===== src/rtl/fifo_bank_pkg.sv =====
// fifo_bank_pkg: shared constants, word layout and one-hot helpers for the
// four-channel FIFO bank.
//   WORD_W        - width of a stored word
//   N_CH          - number of channels
//   word_t        - word layout: dest [11:10], payload [9:0]
//   lowest_onehot - keeps only the lowest set bit of a request vector
//   is_multi_hot  - true when more than one request bit is set
package fifo_bank_pkg;

    localparam int unsigned WORD_W = 12;
    localparam int unsigned N_CH   = 4;

    typedef struct packed {
        logic [1:0] dest;
        logic [9:0] payload;
    } word_t;

    // Two's-complement trick: v & -v isolates the lowest set bit.
    function automatic logic [N_CH-1:0] lowest_onehot(input logic [N_CH-1:0] v);
        return v & (~v + {{(N_CH-1){1'b0}}, 1'b1});
    endfunction

    function automatic logic is_multi_hot(input logic [N_CH-1:0] v);
        return (v & (v - {{(N_CH-1){1'b0}}, 1'b1})) != '0;
    endfunction

endpackage


===== src/rtl/fifo_unit.sv =====
// fifo_unit: one FIFO channel - circular storage, pointers, occupancy count
// and status flags.
// Optional feature macro: FIFO_BANK_ERR_EN adds the sticky err_o flag.
// Ports:
//   clk_i, rst_ni   - clock, asynchronous active-low reset
//   push_i, data_i  - decoded write strobe and write word
//   pop_i           - decoded read strobe
//   head_o          - word at the read pointer (valid when not empty)
//   pop_ok_o        - this cycle's pop is accepted
//   empty_o, almost_full_o, full_o - status derived from the count
//   err_o           - sticky fault flag (FIFO_BANK_ERR_EN only)
module fifo_unit
    import fifo_bank_pkg::*;
#(
    parameter int unsigned DEPTH     = 8,
    parameter int unsigned AF_THRESH = 6
) (
    input  logic  clk_i,
    input  logic  rst_ni,
    input  logic  push_i,
    input  word_t data_i,
    input  logic  pop_i,
    output word_t head_o,
    output logic  pop_ok_o,
    output logic  empty_o,
    output logic  almost_full_o,
`ifdef FIFO_BANK_ERR_EN
    output logic  full_o,
    output logic  err_o
`else
    output logic  full_o
`endif
);

    localparam int unsigned PW = $clog2(DEPTH);
    localparam int unsigned CW = $clog2(DEPTH + 1);

    word_t          mem_q [DEPTH];
    logic [PW-1:0]  wr_ptr_q, rd_ptr_q;
    logic [CW-1:0]  count_q, count_d;
    logic           push_ok, pop_ok;

    assign empty_o       = (count_q == '0);
    assign full_o        = (count_q == CW'(DEPTH));
    assign almost_full_o = (count_q >= CW'(AF_THRESH));

    // A full channel still takes a push when it is popped in the same cycle.
    assign pop_ok   = pop_i && !empty_o;
    assign push_ok  = push_i && (!full_o || pop_ok);
    assign pop_ok_o = pop_ok;
    assign head_o   = mem_q[rd_ptr_q];

    always_comb begin
        count_d = count_q;
        unique case ({push_ok, pop_ok})
            2'b10:   count_d = count_q + CW'(1);
            2'b01:   count_d = count_q - CW'(1);
            default: count_d = count_q;
        endcase
    end

    always_ff @(posedge clk_i or negedge rst_ni) begin
        if (!rst_ni) begin
            wr_ptr_q <= '0;
            rd_ptr_q <= '0;
            count_q  <= '0;
        end else begin
            count_q <= count_d;
            if (push_ok) wr_ptr_q <= wr_ptr_q + PW'(1);
            if (pop_ok)  rd_ptr_q <= rd_ptr_q + PW'(1);
        end
    end

    // Storage is deliberately not reset.
    always_ff @(posedge clk_i) begin
        if (push_ok) mem_q[wr_ptr_q] <= data_i;
    end

`ifdef FIFO_BANK_ERR_EN
    logic err_q;

    always_ff @(posedge clk_i or negedge rst_ni) begin
        if (!rst_ni) begin
            err_q <= 1'b0;
        end else if ((push_i && full_o && !pop_ok) || (pop_i && empty_o)) begin
            err_q <= 1'b1;
        end
    end

    assign err_o = err_q;
`endif

endmodule


===== src/rtl/fifo_bank.sv =====
// fifo_bank: four-channel 12-bit FIFO bank with one-hot push/pop strobes.
// Optional feature macro: FIFO_BANK_ERR_EN adds the sticky error_o flags.
// Ports:
//   clk_i, rst_ni    - clock, asynchronous active-low reset
//   push_i, data_in_i - one-hot write strobe and shared write word
//   pop_i            - one-hot read strobe
//   fifo_out_o       - registered popped word
//   valid_out_o      - fifo_out_o holds a word popped in the previous cycle
//   empty_o, almost_full_o, full_o - per-channel status
//   error_o          - per-channel sticky faults (FIFO_BANK_ERR_EN only)
module fifo_bank
    import fifo_bank_pkg::*;
#(
    parameter int unsigned DEPTH     = 8,
    parameter int unsigned AF_THRESH = 6
) (
    input  logic              clk_i,
    input  logic              rst_ni,
    input  logic [N_CH-1:0]   push_i,
    input  logic [WORD_W-1:0] data_in_i,
    input  logic [N_CH-1:0]   pop_i,
    output logic [WORD_W-1:0] fifo_out_o,
    output logic              valid_out_o,
    output logic [N_CH-1:0]   empty_o,
    output logic [N_CH-1:0]   almost_full_o,
`ifdef FIFO_BANK_ERR_EN
    output logic [N_CH-1:0]   full_o,
    output logic [N_CH-1:0]   error_o
`else
    output logic [N_CH-1:0]   full_o
`endif
);

    logic [N_CH-1:0]   push_sel, pop_sel, pop_ok;
    word_t             head [N_CH];
    word_t             head_mux;
    logic [WORD_W-1:0] fifo_out_q;
    logic              valid_out_q;

    // Multi-hot requests serve only the lowest channel.
    assign push_sel = lowest_onehot(push_i);
    assign pop_sel  = lowest_onehot(pop_i);

`ifdef FIFO_BANK_ERR_EN
    logic [N_CH-1:0] unit_err;
`endif

    for (genvar ch = 0; ch < N_CH; ch++) begin : g_ch
        fifo_unit #(
            .DEPTH     (DEPTH),
            .AF_THRESH (AF_THRESH)
        ) u_fifo_unit (
            .clk_i         (clk_i),
            .rst_ni        (rst_ni),
            .push_i        (push_sel[ch]),
            .data_i        (word_t'(data_in_i)),
            .pop_i         (pop_sel[ch]),
            .head_o        (head[ch]),
            .pop_ok_o      (pop_ok[ch]),
            .empty_o       (empty_o[ch]),
            .almost_full_o (almost_full_o[ch]),
`ifdef FIFO_BANK_ERR_EN
            .full_o        (full_o[ch]),
            .err_o         (unit_err[ch])
`else
            .full_o        (full_o[ch])
`endif
        );
    end

    // pop_ok is at most one-hot, so an OR-mux is sufficient.
    always_comb begin
        head_mux = '0;
        for (int ch = 0; ch < N_CH; ch++) begin
            if (pop_ok[ch]) head_mux = head_mux | head[ch];
        end
    end

    always_ff @(posedge clk_i or negedge rst_ni) begin
        if (!rst_ni) begin
            fifo_out_q  <= '0;
            valid_out_q <= 1'b0;
        end else begin
            valid_out_q <= |pop_ok;
            if (|pop_ok) fifo_out_q <= head_mux;
        end
    end

    assign fifo_out_o  = fifo_out_q;
    assign valid_out_o = valid_out_q;

`ifdef FIFO_BANK_ERR_EN
    logic multi_err_q;

    always_ff @(posedge clk_i or negedge rst_ni) begin
        if (!rst_ni) begin
            multi_err_q <= 1'b0;
        end else if (is_multi_hot(push_i) || is_multi_hot(pop_i)) begin
            multi_err_q <= 1'b1;
        end
    end

    assign error_o = unit_err | {{(N_CH-1){1'b0}}, multi_err_q};
`endif

endmodule

===== config.mk =====
export PLATFORM = asap7
export DESIGN_NAME = fifo_bank
export DESIGN_NICKNAME = d
export VERILOG_FILES = /design/src/rtl/fifo_bank_pkg.sv /design/src/rtl/fifo_unit.sv /design/src/rtl/fifo_bank.sv
export SDC_FILE = /design/constraint.sdc
export NUM_CORES = 1
export LEC_CHECK = 0
export BUFFER_PORTS_ARGS = -buffer_cell BUFx3_ASAP7_75t_R
export CORE_MARGIN = 1
export CORE_UTILIZATION = 50
export CORNER = TC
export CTS_CLUSTER_SIZE = 24
export DETAILED_ROUTE_END_ITERATION = 8
export PLACE_DENSITY = 0.71
export SYNTH_ARGS = -nofsm -noshare
export SYNTH_HDL_FRONTEND = slang
export SYNTH_SLANG_ARGS = --single-unit

===== constraint.sdc =====
# times in ps, capacitances in fF
create_clock -name clk_i -period 350 [get_ports clk_i]
set_input_delay 105 -clock clk_i [delete_from_list [all_inputs] [get_ports clk_i]]
set_output_delay 105 -clock clk_i [all_outputs]
set_load 1 [all_outputs]

==> results.py, run 1 <==
metrics = {
    "clocking": {
        "h-tree-depth": 1,
        "cts_buffers": 24,
        "clockRootBuffer": "BUFx8",
        "clock_latency_ps": 98,
        "clock_sinks": 437,
        "postCtsHoldBufs": 0,
        "cts_tree": "built",
        "clk_path_buf_depth": 3,
        "clk_pin_slew_ps": 17,
    },
    "synth": {
        "synth_cell_types": 39,
        "syn_area_um2": 310,
        "yosys_most_used_dff": "DFFHQNx1",
        "yosysSeqAreaShare_pct": 42.7,
        "yosys_warnings": 1,
        "syn_area_per_cell_um2": 0.131,
        "ys_ff_latch": 437,
        "syn_inst": 2364,
        "async_flop_share_pct": 12.1,
    },
    "worst_setup_path": {
        "cp_slowest_stage_delay_ps": 63,
        "startpoint": "g_ch[3].u_fifo_unit.count_q[3]$_DFFE_PN0P_",
        "crit_chain": "BUFx3 -> INVx2 -> AND4x2 -> BUFx3",
        "crit_path_frequent_cell": "BUFx3",
        "r2r-start": "g_ch[2].u_fifo_unit.count_q[1]$_DFFE_PN0P_",
        "startpoint_type": "flip-flop",
        "r2r_end": "g_ch[2].u_fifo_unit.mem_q[3][7]$_DFFE_PP_",
        "critical_path_required_ps": 245,
        "endpoint_kind": "primary output",
        "path_max_fanout": 2,
        "crit_arrival_ps": 247,
        "worstRegToRegCells": 7,
        "cp-endpoint": "full_o[3]",
        "crit_slowest_cell": "DFFASRHQNx1",
        "worstSetupPathType": "reg -> out",
        "ff2ff_setup_slack_ps": 7,
    },
    "floorplanning": {
        "io_pins": 47,
        "start_util_pct": 50.7,
        "die_w_um": 26.9,
        "core_area_um2": 610,
        "die_area_um2": 723,
        "dieHeight_um": 26.9,
        "core.rowCount": 91,
    },
    "timing": {
        "fin_skew_ps": 12.2,
        "worst_slack_ps": -1.80,
        "setup_viol": 2,
        "fin_crit_sh_pct": 101,
        "fmax_mhz": 2840,
        "rsz0062_at_grt": "yes",
        "tightest_slew_ps": 212,
        "hold_viol_final": 0,
        "slew_headroom_pct": 33.7,
        "period_needed_ps": 352,
        "slew_violations": 0,
    },
    "final_layout": {
        "drive_above_1_share_pct": 30.0,
        "design_area_um2": 329,
        "antennaDiodeCount": 0,
        "nNetsFinal": 2424,
        "fillers": 3040,
        "final_cells": 2598,
        "area_delta_synth_final_pct": 6.11,
    },
    "placed_design": {
        "post_dp_cell_area_um2": 315,
        "post-place-ws_ps": -7.10,
        "gp_congestion": 0.575,
        "hpwl_um": 4310,
        "dp.cells": 2535,
        "io_buffers": 46,
    },
    "grt": {
        "track_usage_pct": 10.6,
        "overflow": 0,
        "grt_pass1_vias": 18400,
        "grt_max_degree": 69,
        "grt_pass1_wl_um": 9980,
    },
    "routing": {
        "vias_per_cell": 7.91,
        "routedWlPerCell_um": 2.52,
        "drtIter0Drc": 570,
        "routed_wl_um": 6530,
        "wl_m4_um": 668,
        "m3_length_um": 3150,
        "firstDrtPassIters": 4,
        "top_layer_used": "M5",
        "drc": 0,
        "m2_length_um": 2660,
        "ant_nets": 0,
        "vias": 20600,
    },
    "power_and_ir_drop": {
        "power.total_mw": 7.94,
        "ir_drop_mv": 6.80,
        "p_per_area_nw_per_um2": 24200,
        "p_leak_nw": 276,
    },
    "min_path": {
        "hold_class": "in -> async",
    },
    "status": {
        "status": "finished, violations left",
        "failed_checks": "setup timing",
    },
    "run": {
        "cap_viol_max_count": 0,
    },
}
==> worst max-delay path, delay by kind of cell, from the launching register on <==
| family | cells | cell delay, ps |
|---|---|---|
| buf+inv | 3 | 52 |
| flops | 1 | 63 |
| simple gates | 1 | 33 |
==> kinds of logic after synthesis <==
logic type | share of synthesized area [%]
other | 0.0141
buffers and inverters | 8.67
AND/OR/NAND/NOR | 20.4
adder cells (fa/ha/maj) | 0.264
flip-flops | 42.7
XOR/XNOR | 1.30
AO/OA/AOI/OAI | 26.7
==> power breakdown <==
part / internal, mW / total [mW] / switching [mW]
registers: 2.78 / 3.33 / 0.551
logic: 1.89 / 3.50 / 1.61
clock network: 0.596 / 1.12 / 0.519
total: 5.26 / 7.94 / 2.68
==> worst min path at each step <==
stage | start | end
global placement | g_ch[1].u_fifo_unit.mem_q[6][0]$_DFFE_PP_ | g_ch[1].u_fifo_unit.mem_q[6][0]$_DFFE_PP_
detailed placement | g_ch[1].u_fifo_unit.mem_q[6][5]$_DFFE_PP_ | g_ch[1].u_fifo_unit.mem_q[6][5]$_DFFE_PP_
floorplan | g_ch[1].u_fifo_unit.mem_q[6][0]$_DFFE_PP_ | g_ch[1].u_fifo_unit.mem_q[6][0]$_DFFE_PP_
global route | rst_ni | g_ch[2].u_fifo_unit.count_q[1]$_DFFE_PN0P_
CTS | rst_ni | g_ch[2].u_fifo_unit.count_q[1]$_DFFE_PN0P_
finish | rst_ni | g_ch[2].u_fifo_unit.count_q[1]$_DFFE_PN0P_
==> flip-flops by register name, indices dropped and copies added, names as in the netlist <==
signal                     cells
valid_out_o                    1
fifo_out_o                    12
g_ch.u_fifo_unit.count_q      16
g_ch.u_fifo_unit.wr_ptr_q     12
g_ch.u_fifo_unit.mem_q       384
g_ch.u_fifo_unit.rd_ptr_q     12
==> routing by layer <==
| metal | vias up | global-route usage, % |
|---|---|---|
| M2 | 11500 | 27.6 |
| M1 | 7911 | - |
| M5 | 0 | 0.979 |
| M4 | 53 | 1.47 |
| M3 | 1109 | 21.4 |
| M7 | - | 0 |
| M6 | 0 | 0 |
==> Yosys cell counts, drive strengths merged (2+ instances only) <==
cell       count  area, µm²
DFFHQN       384        112
NAND2        330       28.9
AO21         290       25.4
BUF          225       18.5
OA21         192       19.6
INV          191       8.35
OA211        124       14.5
AND2         116       10.1
NOR2          96       8.40
OR3           77       6.74
AOI21         76       8.86
DFFASRHQN     53       20.1
AND3          40       3.50
AOI22         24       3.50
OAI21         22       2.57
XNOR2         20       3.21
AND4          14       1.43
AO33          12       1.75
AOI221        12       2.45
OA31          12       2.62
OR4           11       1.12
OR5           11       1.28
OR2            6      0.612
XOR2           5      0.802
FA             4      0.816
AND5           3      0.350
AOI211         3      0.525
NAND3          3      0.481
AO22           2      0.262
NOR3           2      0.321
==> per-stage QoR <==
step | util, % | hold WS (ps) | setup TNS, ps
2_1_floorplan | - | 49.8 | 0
3_3_place_gp | 51.7 | 51.2 | -106
3_5_place_dp | 51.7 | 51.9 | -229
4_1_cts | 53.8 | 25.4 | -19.6
5_1_grt | 53.8 | 24.0 | -41.2
6_report | 53.8 | 22.9 | -3.02
==> final cells by class <==
class	count	area [µm²]	share of cell area (%)
clock buffers	39	9.93	3.02
clock inverters	5	0.642	0.195
inverters	191	8.40	2.56
multi-input cells	1510	151	46.0
flip-flops and latches	437	132	40.2
well taps	182	5.31	1.62
tie cells	53	2.32	0.706
repair buffers	181	18.6	5.65
==> what timing repair did <==
item	in CTS	in global routing
pin swaps	5	3
endpoints found under the setup margin	6	8
hold endpoints to repair	0	0
cloned	0	0
setup buffers	17	2
gates resized for setup	9	4
==> cell usage in the layout (no fill, tap or decap), types with 20 or more instances in the layout <==
| master | instances |
|---|---|
| BUFx3 | 134 |
| OA211x2 | 124 |
| AOI21x1 | 76 |
| TIEHIx1 | 53 |
| DFFASRHQNx1 | 53 |
| INVx1 | 188 |
| AND2x2 | 115 |
| BUFx6f | 47 |
| AND3x1 | 39 |
| NAND2x1 | 327 |
| XNOR2x2 | 20 |
| OR3x1 | 77 |
| OAI21x1 | 22 |
| BUFx16f | 22 |
| NOR2x1 | 96 |
| AOI22x1 | 24 |
| OA21x2 | 192 |
| AO21x1 | 290 |
| DFFHQNx1 | 384 |
No activity file was read; power rests on OpenSTA's default activity.
==> run 2: changes to the inputs <==
--- a/config.mk
+++ b/config.mk
@@ -7,11 +7,11 @@
 export LEC_CHECK = 0
 export BUFFER_PORTS_ARGS = -buffer_cell BUFx3_ASAP7_75t_R
 export CORE_MARGIN = 1
-export CORE_UTILIZATION = 50
+export CORE_UTILIZATION = 57
 export CORNER = TC
 export CTS_CLUSTER_SIZE = 24
 export DETAILED_ROUTE_END_ITERATION = 8
-export PLACE_DENSITY = 0.71
+export PLACE_DENSITY = 0.79
 export SYNTH_ARGS = -nofsm -noshare
 export SYNTH_HDL_FRONTEND = slang
 export SYNTH_SLANG_ARGS = --single-unit
==> run 2 against run 1 <==
  * The run still ends with setup timing unresolved
  * Routed wire length shrank 1.7%
  * Clock-buffer cell count grew 1
  * Largest cell class unchanged
  * Critical path type unchanged
  * Non-clock buffer count shrank 2
==> results.py, run 2 (synthesis results as in run 1) <==
metrics = {
    "final_layout": {
        "final_cell_mix": "DFFHQNx1 (384), NAND2x1 (327), AO21x1 (290)",
        "final_common_cell": "DFFHQNx1",
        "area_delta_synth_final_pct": 5.51,
        "largest_reg_flops": 384,
        "fillers": 2543,
        "nNetsFinal": 2422,
        "antennaDiodeCount": 0,
        "drive_above_1_share_pct": 30.0,
        "max_flop_register": "g_ch.u_fifo_unit.mem_q",
        "reg_top3": "g_ch.u_fifo_unit.mem_q (384), g_ch.u_fifo_unit.count_q (16)",
    },
    "grt": {
        "grt_pass1_vias": 18400,
        "top_usage_layer": "M2",
        "overflow": 0,
        "use_m4_pct": 1.81,
        "m2_usage_pct": 30.9,
        "track_usage_pct": 11.8,
        "grt_pass1_wl_um": 9880,
        "gr-usage-m3_pct": 23.7,
        "grt_max_degree": 69,
    },
    "floorplanning": {
        "die_area_um2": 640,
        "core_area_um2": 540,
        "io_pins": 47,
        "die_w_um": 25.3,
        "core.rowCount": 86,
        "start_util_pct": 57.3,
        "dieHeight_um": 25.3,
    },
    "worst_setup_path": {
        "endpoint_kind": "primary output",
        "ff2ff_setup_slack_ps": 4,
        "path_max_fanout": 2,
        "r2r-start": "g_ch[1].u_fifo_unit.count_q[1]$_DFFE_PN0P_",
        "r2r_end": "g_ch[1].u_fifo_unit.mem_q[5][9]$_DFFE_PP_",
        "crit_arrival_ps": 248,
        "critical_path_required_ps": 245,
        "worstSetupPathType": "reg -> out",
        "startpoint_type": "flip-flop",
        "worstRegToRegCells": 8,
    },
    "routing": {
        "drtIter0Drc": 491,
        "routedWlPerCell_um": 2.48,
        "routed_wl_um": 6420,
        "vias": 21100,
        "drc": 0,
        "firstDrtPassIters": 5,
        "vias_per_cell": 8.14,
        "ant_nets": 0,
    },
    "timing": {
        "hold_viol_final": 0,
        "slew_violations": 0,
        "fin_crit_sh_pct": 101,
        "slew_headroom_pct": 33.7,
        "worst_slack_ps": -2.56,
        "setup_viol": 3,
        "hold_ws_ps": 23.0,
        "rsz0062_at_grt": "yes",
        "fmax_mhz": 2840,
        "fin_skew_ps": 12.0,
        "period_needed_ps": 353,
        "tightest_slew_ps": 212,
    },
    "placed_design": {
        "gp_congestion": 0.596,
        "hpwl_um": 4220,
        "io_buffers": 46,
    },
    "status": {
        "failed_checks": "setup timing",
        "status": "finished, violations left",
    },
    "clocking": {
        "clk_path_buf_depth": 3,
        "clockRootBuffer": "BUFx8",
        "clock_sinks": 437,
        "cts_tree": "built",
        "cts_buffers": 24,
        "clk_pin_slew_ps": 19,
        "h-tree-depth": 1,
        "clock_latency_ps": 99,
    },
    "run": {
        "cap_viol_max_count": 0,
    },
    "power_and_ir_drop": {
        "p_leak_nw": 273,
        "ir_drop_mv": 6.60,
        "p_per_area_nw_per_um2": 24200,
        "power.total_mw": 7.89,
    },
    "min_path": {
        "hold_class": "in -> async",
    },
}
[run 2: cell types whose count changed in the layout (fill, tap and decap cells not counted), moves of 2 or more]
cell,before,now
BUFx6f,47,37
INVx5,0,2
BUFx24,2,0
BUFx4f,4,6
BUFx3,134,141
BUFx10,3,5
INVx3,4,2
[run 2: metal layers]
metal | wire, µm | vias to the layer above
M6 | 4 | 0
M4 | 855 | 75
M7 | 0 | -
M5 | 84 | 4
M1 | - | 7907
M2 | 2400 | 11600
M3 | 3080 | 1445
[run 2: cell type report]
| class | instances | area (µm²) | share of cell area, % |
|---|---|---|---|
| Clock buffer | 40 | 9.46 | 2.90 |
| Clock inverter | 4 | 0.350 | 0.107 |
| Inverter | 191 | 8.40 | 2.57 |
| Multi-Input combinational cell | 1510 | 151 | 46.3 |
| Sequential cell | 437 | 132 | 40.4 |
| Tap cell | 172 | 5.02 | 1.54 |
| Tie cell | 53 | 2.32 | 0.710 |
| Timing Repair Buffer | 179 | 17.9 | 5.49 |
[run 2: per-stage QoR]
| stage | util [%] | setup slack, ps | cells | TNS [ps] | cell area [µm²] |
|---|---|---|---|---|---|
| floorplan | - | 0.156 | 2416 | 0 | 312 |
| global placement | 58.1 | -0.684 | 2515 | -1.58 | 314 |
| detailed placement | 58.1 | -4.93 | 2515 | -28.7 | 314 |
| CTS | 60.3 | -4.90 | 2578 | -4.90 | 326 |
| global route | 60.4 | -11.5 | 2586 | -49.3 | 327 |
| finish | 60.4 | -2.56 | 2586 | -5.10 | 327 |
[run 2: power by group]
group / switching [mW] / internal [mW]
registers: 0.555 / 2.78
clock network: 0.512 / 0.558
logic: 1.61 / 1.88
[run 2: worst max path at each step]
stage                                                           from                                    endpoint  slack (ps)
after floorplan                                             pop_i[0]  g_ch[2].u_fifo_unit.mem_q[3][10]$_DFFE_PP_         0.2
after global placement                                     push_i[1]   g_ch[3].u_fifo_unit.mem_q[3][9]$_DFFE_PP_        -0.7
after detailed placement                                   push_i[1]   g_ch[3].u_fifo_unit.mem_q[3][9]$_DFFE_PP_          -5
after CTS                 g_ch[3].u_fifo_unit.count_q[3]$_DFFE_PN0P_                                   full_o[3]          -5
after global routing      g_ch[3].u_fifo_unit.count_q[1]$_DFFE_PN0P_                                   full_o[3]         -11
final                     g_ch[3].u_fifo_unit.count_q[3]$_DFFE_PN0P_                                   full_o[3]          -3
[run 2: worst max-delay path: stages, from the launching register on]
cell	delay [ps]
DFFASRHQNx1	63
BUFx3	26
INVx2	7
AND4x2	34
BUFx3	19
[run 2: repair_timing]
item | in CTS | in global routing
setup endpoints to repair | 6 | 10
setup buffers | 19 | 8
resized for setup | 4 | 3
cloned | 0 | 0
hold buffers | 0 | 0
pin swaps | 2 | 5
==> run 3: changes to the inputs <==
--- a/config.mk
+++ b/config.mk
@@ -5,6 +5,7 @@
 export SDC_FILE = /design/constraint.sdc
 export NUM_CORES = 1
 export LEC_CHECK = 0
+export ABC_AREA = 1
 export BUFFER_PORTS_ARGS = -buffer_cell BUFx3_ASAP7_75t_R
 export CORE_MARGIN = 1
 export CORE_UTILIZATION = 57
==> run 3 against run 2 <==
  * The flow still finishes with violations (setup timing)
  * Sequential power about the same
  * Fmax about the same
  * Critical path depth is 1 lower
  * Sequential share of layout area is 3.7 points lower
  * Clock skew decreased by 0.078 ps
  * First-iteration DRC count down 21%
  * Hold slack better by 1.6 ps
==> results.py, run 3 <==
metrics = {
    "power_and_ir_drop": {
        "p_leak_nw": 288,
        "p_per_area_nw_per_um2": 23200,
        "ir_drop_mv": 6.65,
        "power.total_mw": 8.35,
    },
    "floorplanning": {
        "start_util_pct": 57.7,
        "io_pins": 47,
        "die_w_um": 26.3,
        "core.rowCount": 89,
        "die_area_um2": 690,
        "dieHeight_um": 26.3,
        "core_area_um2": 581,
    },
    "placed_design": {
        "post-place-ws_ps": -9.01,
        "gp_congestion": 0.586,
        "hpwl_um": 4990,
        "io_buffers": 46,
    },
    "synth": {
        "synth.cells.most_frequent": "OAI21x1 (445), DFFHQNx1 (384), NAND2x1 (382), AO21x1 (253), INVx1 (196)",
        "ys_ff_latch": 437,
        "yosysSeqAreaShare_pct": 39.4,
        "yosys_warnings": 1,
        "yosysMostFrequentCell": "OAI21x1",
        "syn_inst": 2544,
        "yosys.area.top_type_share_pct": 33.4,
        "syn_area_um2": 336,
        "async_flop_share_pct": 12.1,
        "synth_cell_types": 32,
        "syn_area_per_cell_um2": 0.132,
        "yosys_most_used_dff": "DFFHQNx1",
        "synth_top_cell_by_area": "DFFHQNx1",
        "synth_area_leaders": "DFFHQNx1 (33%), OAI21x1 (15%), NAND2x1 (10%), AO21x1 (6.6%), DFFASRHQNx1 (6.0%)",
    },
    "timing": {
        "hold_ws_ps": 24.5,
        "worst_slack_ps": -2.61,
        "fin_skew_ps": 12.0,
        "tightest_slew_ps": 218,
        "period_needed_ps": 353,
        "fmax_mhz": 2840,
        "slew_violations": 0,
        "fin_crit_sh_pct": 101,
        "setup_viol": 2,
        "rsz0062_at_grt": "yes",
        "slew_headroom_pct": 32.0,
        "hold_viol_final": 0,
    },
    "final_layout": {
        "largest_reg_flops": 384,
        "final_common_cell": "OAI21x1",
        "reg_top3": "g_ch.u_fifo_unit.mem_q (384), g_ch.u_fifo_unit.count_q (16)",
        "fillers": 2840,
        "drive_above_1_share_pct": 17.2,
        "multi_input_area_um2": 177,
        "area_delta_synth_final_pct": 7.02,
        "max_flop_register": "g_ch.u_fifo_unit.mem_q",
        "finish.utilization_pct": 61.8,
        "nNetsFinal": 2666,
        "antennaDiodeCount": 0,
        "final_cell_mix": "OAI21x1 (445), DFFHQNx1 (384), NAND2x1 (381)",
        "seqCellArea_um2": 132,
    },
    "grt": {
        "top_usage_layer": "M2",
        "use_m4_pct": 1.83,
        "gr-usage-m3_pct": 26.2,
        "track_usage_pct": 12.2,
        "grt_pass1_vias": 20200,
        "overflow": 0,
        "grt_max_degree": 54,
        "grt_pass1_wl_um": 11000,
        "m2_usage_pct": 29.0,
    },
    "routing": {
        "drc": 0,
        "routed_wl_um": 7060,
        "firstDrtPassIters": 4,
        "ant_nets": 0,
        "routedWlPerCell_um": 2.49,
        "vias": 22200,
        "drtIter0Drc": 390,
        "vias_per_cell": 7.82,
    },
    "clocking": {
        "clk_pin_slew_ps": 17,
        "clock_latency_ps": 102,
        "clock_sinks": 437,
        "h-tree-depth": 1,
        "clk_path_buf_depth": 3,
        "clockRootBuffer": "BUFx8",
        "postCtsHoldBufs": 0,
        "cts_tree": "built",
        "cts_buffers": 25,
    },
    "status": {
        "failed_checks": "setup timing",
        "status": "finished, violations left",
    },
    "min_path": {
        "hold_class": "in -> async",
    },
    "run": {
        "cap_viol_max_count": 0,
    },
    "worst_setup_path": {
        "crit_arrival_ps": 248,
        "endpoint_kind": "primary output",
        "startpoint_type": "flip-flop",
        "critical_path_required_ps": 245,
        "path_max_fanout": 3,
        "worstSetupPathType": "reg -> out",
    },
}
[run 3: what timing repair did]
action | 4_1_cts | 5_1_grt
gates resized for setup | 3 | 4
setup buffers | 21 | 8
pin swaps | 5 | 5
setup endpoints to repair | 9 | 11
[run 3: cell families (layout without fill, tap and decap cells)]
kind of cell               after synthesis  in the layout  synth area share, %
other                                    1             53               0.0130
xor gates and xnor gates                35             35                 1.67
adders and majority gates                4              4                0.243
and+or+nand+nor                        790            790                 22.0
DFF                                    437            437                 39.4
AOI/OAI and AO/OA                      865            865                 28.7
buffers and inverters                  412            475                 7.97
[run 3: per-layer routing]
metal | up-vias | wire length, µm
M7 | - | 0
M6 | 0 | 0
M5 | 0 | 136
M4 | 105 | 706
M3 | 1270 | 3670
M2 | 12400 | 2550
M1 | 8444 | -
[run 3: power breakdown]
group / internal [mW] / switching (mW) / total [mW]
Clock: 0.583 / 0.542 / 1.13
Sequential: 2.83 / 0.482 / 3.31
Combinational: 1.59 / 2.32 / 3.91
Total: 5.00 / 3.34 / 8.35
[run 3: layout make-up]
type / instances / share of cell area, %
clock buffer: 37 / 2.65
clock inverter: 9 / 0.353
inverter: 204 / 2.53
multi-input combinational: 1694 / 49.3
sequential: 437 / 36.8
tap: 178 / 1.45
tie: 53 / 0.646
timing repair buffer: 225 / 6.34
[run 3: final timing paths]
path,end,slack (ps),cells after the start,startpoint
min,g_ch[0].u_fifo_unit.wr_ptr_q[1]$_DFFE_PN0P_,25,1,rst_ni
max,full_o[3],-3,3,g_ch[3].u_fifo_unit.count_q[1]$_DFFE_PN0P_
max reg2reg,g_ch[3].u_fifo_unit.mem_q[1][3]$_DFFE_PP_,19,9,g_ch[3].u_fifo_unit.count_q[1]$_DFFE_PN0P_
max in group asynchronous,fifo_out_o[11]$_DFFE_PN0P_,256,1,rst_ni
min reg2reg,g_ch[3].u_fifo_unit.mem_q[4][3]$_DFFE_PP_,50,1,g_ch[3].u_fifo_unit.mem_q[4][3]$_DFFE_PP_
min in group clk_i,g_ch[3].u_fifo_unit.mem_q[5][9]$_DFFE_PP_,38,3,data_in_i[9]
[run 3: worst max-delay path, cell delays in order, from the launching register on]
cell	delay [ps]
DFFASRHQNx1	79
NAND2x2	31
NOR3x2	16
BUFx3	21
[run 3: per-stage QoR]
stage	cell area [µm²]	setup TNS (ps)	instances
global route	359	-72.9	2837
floorplan	338	0	2596
CTS	358	-13.6	2829
global placement	345	-56.0	2762
detailed placement	345	-273	2762
finish	359	-3.46	2837
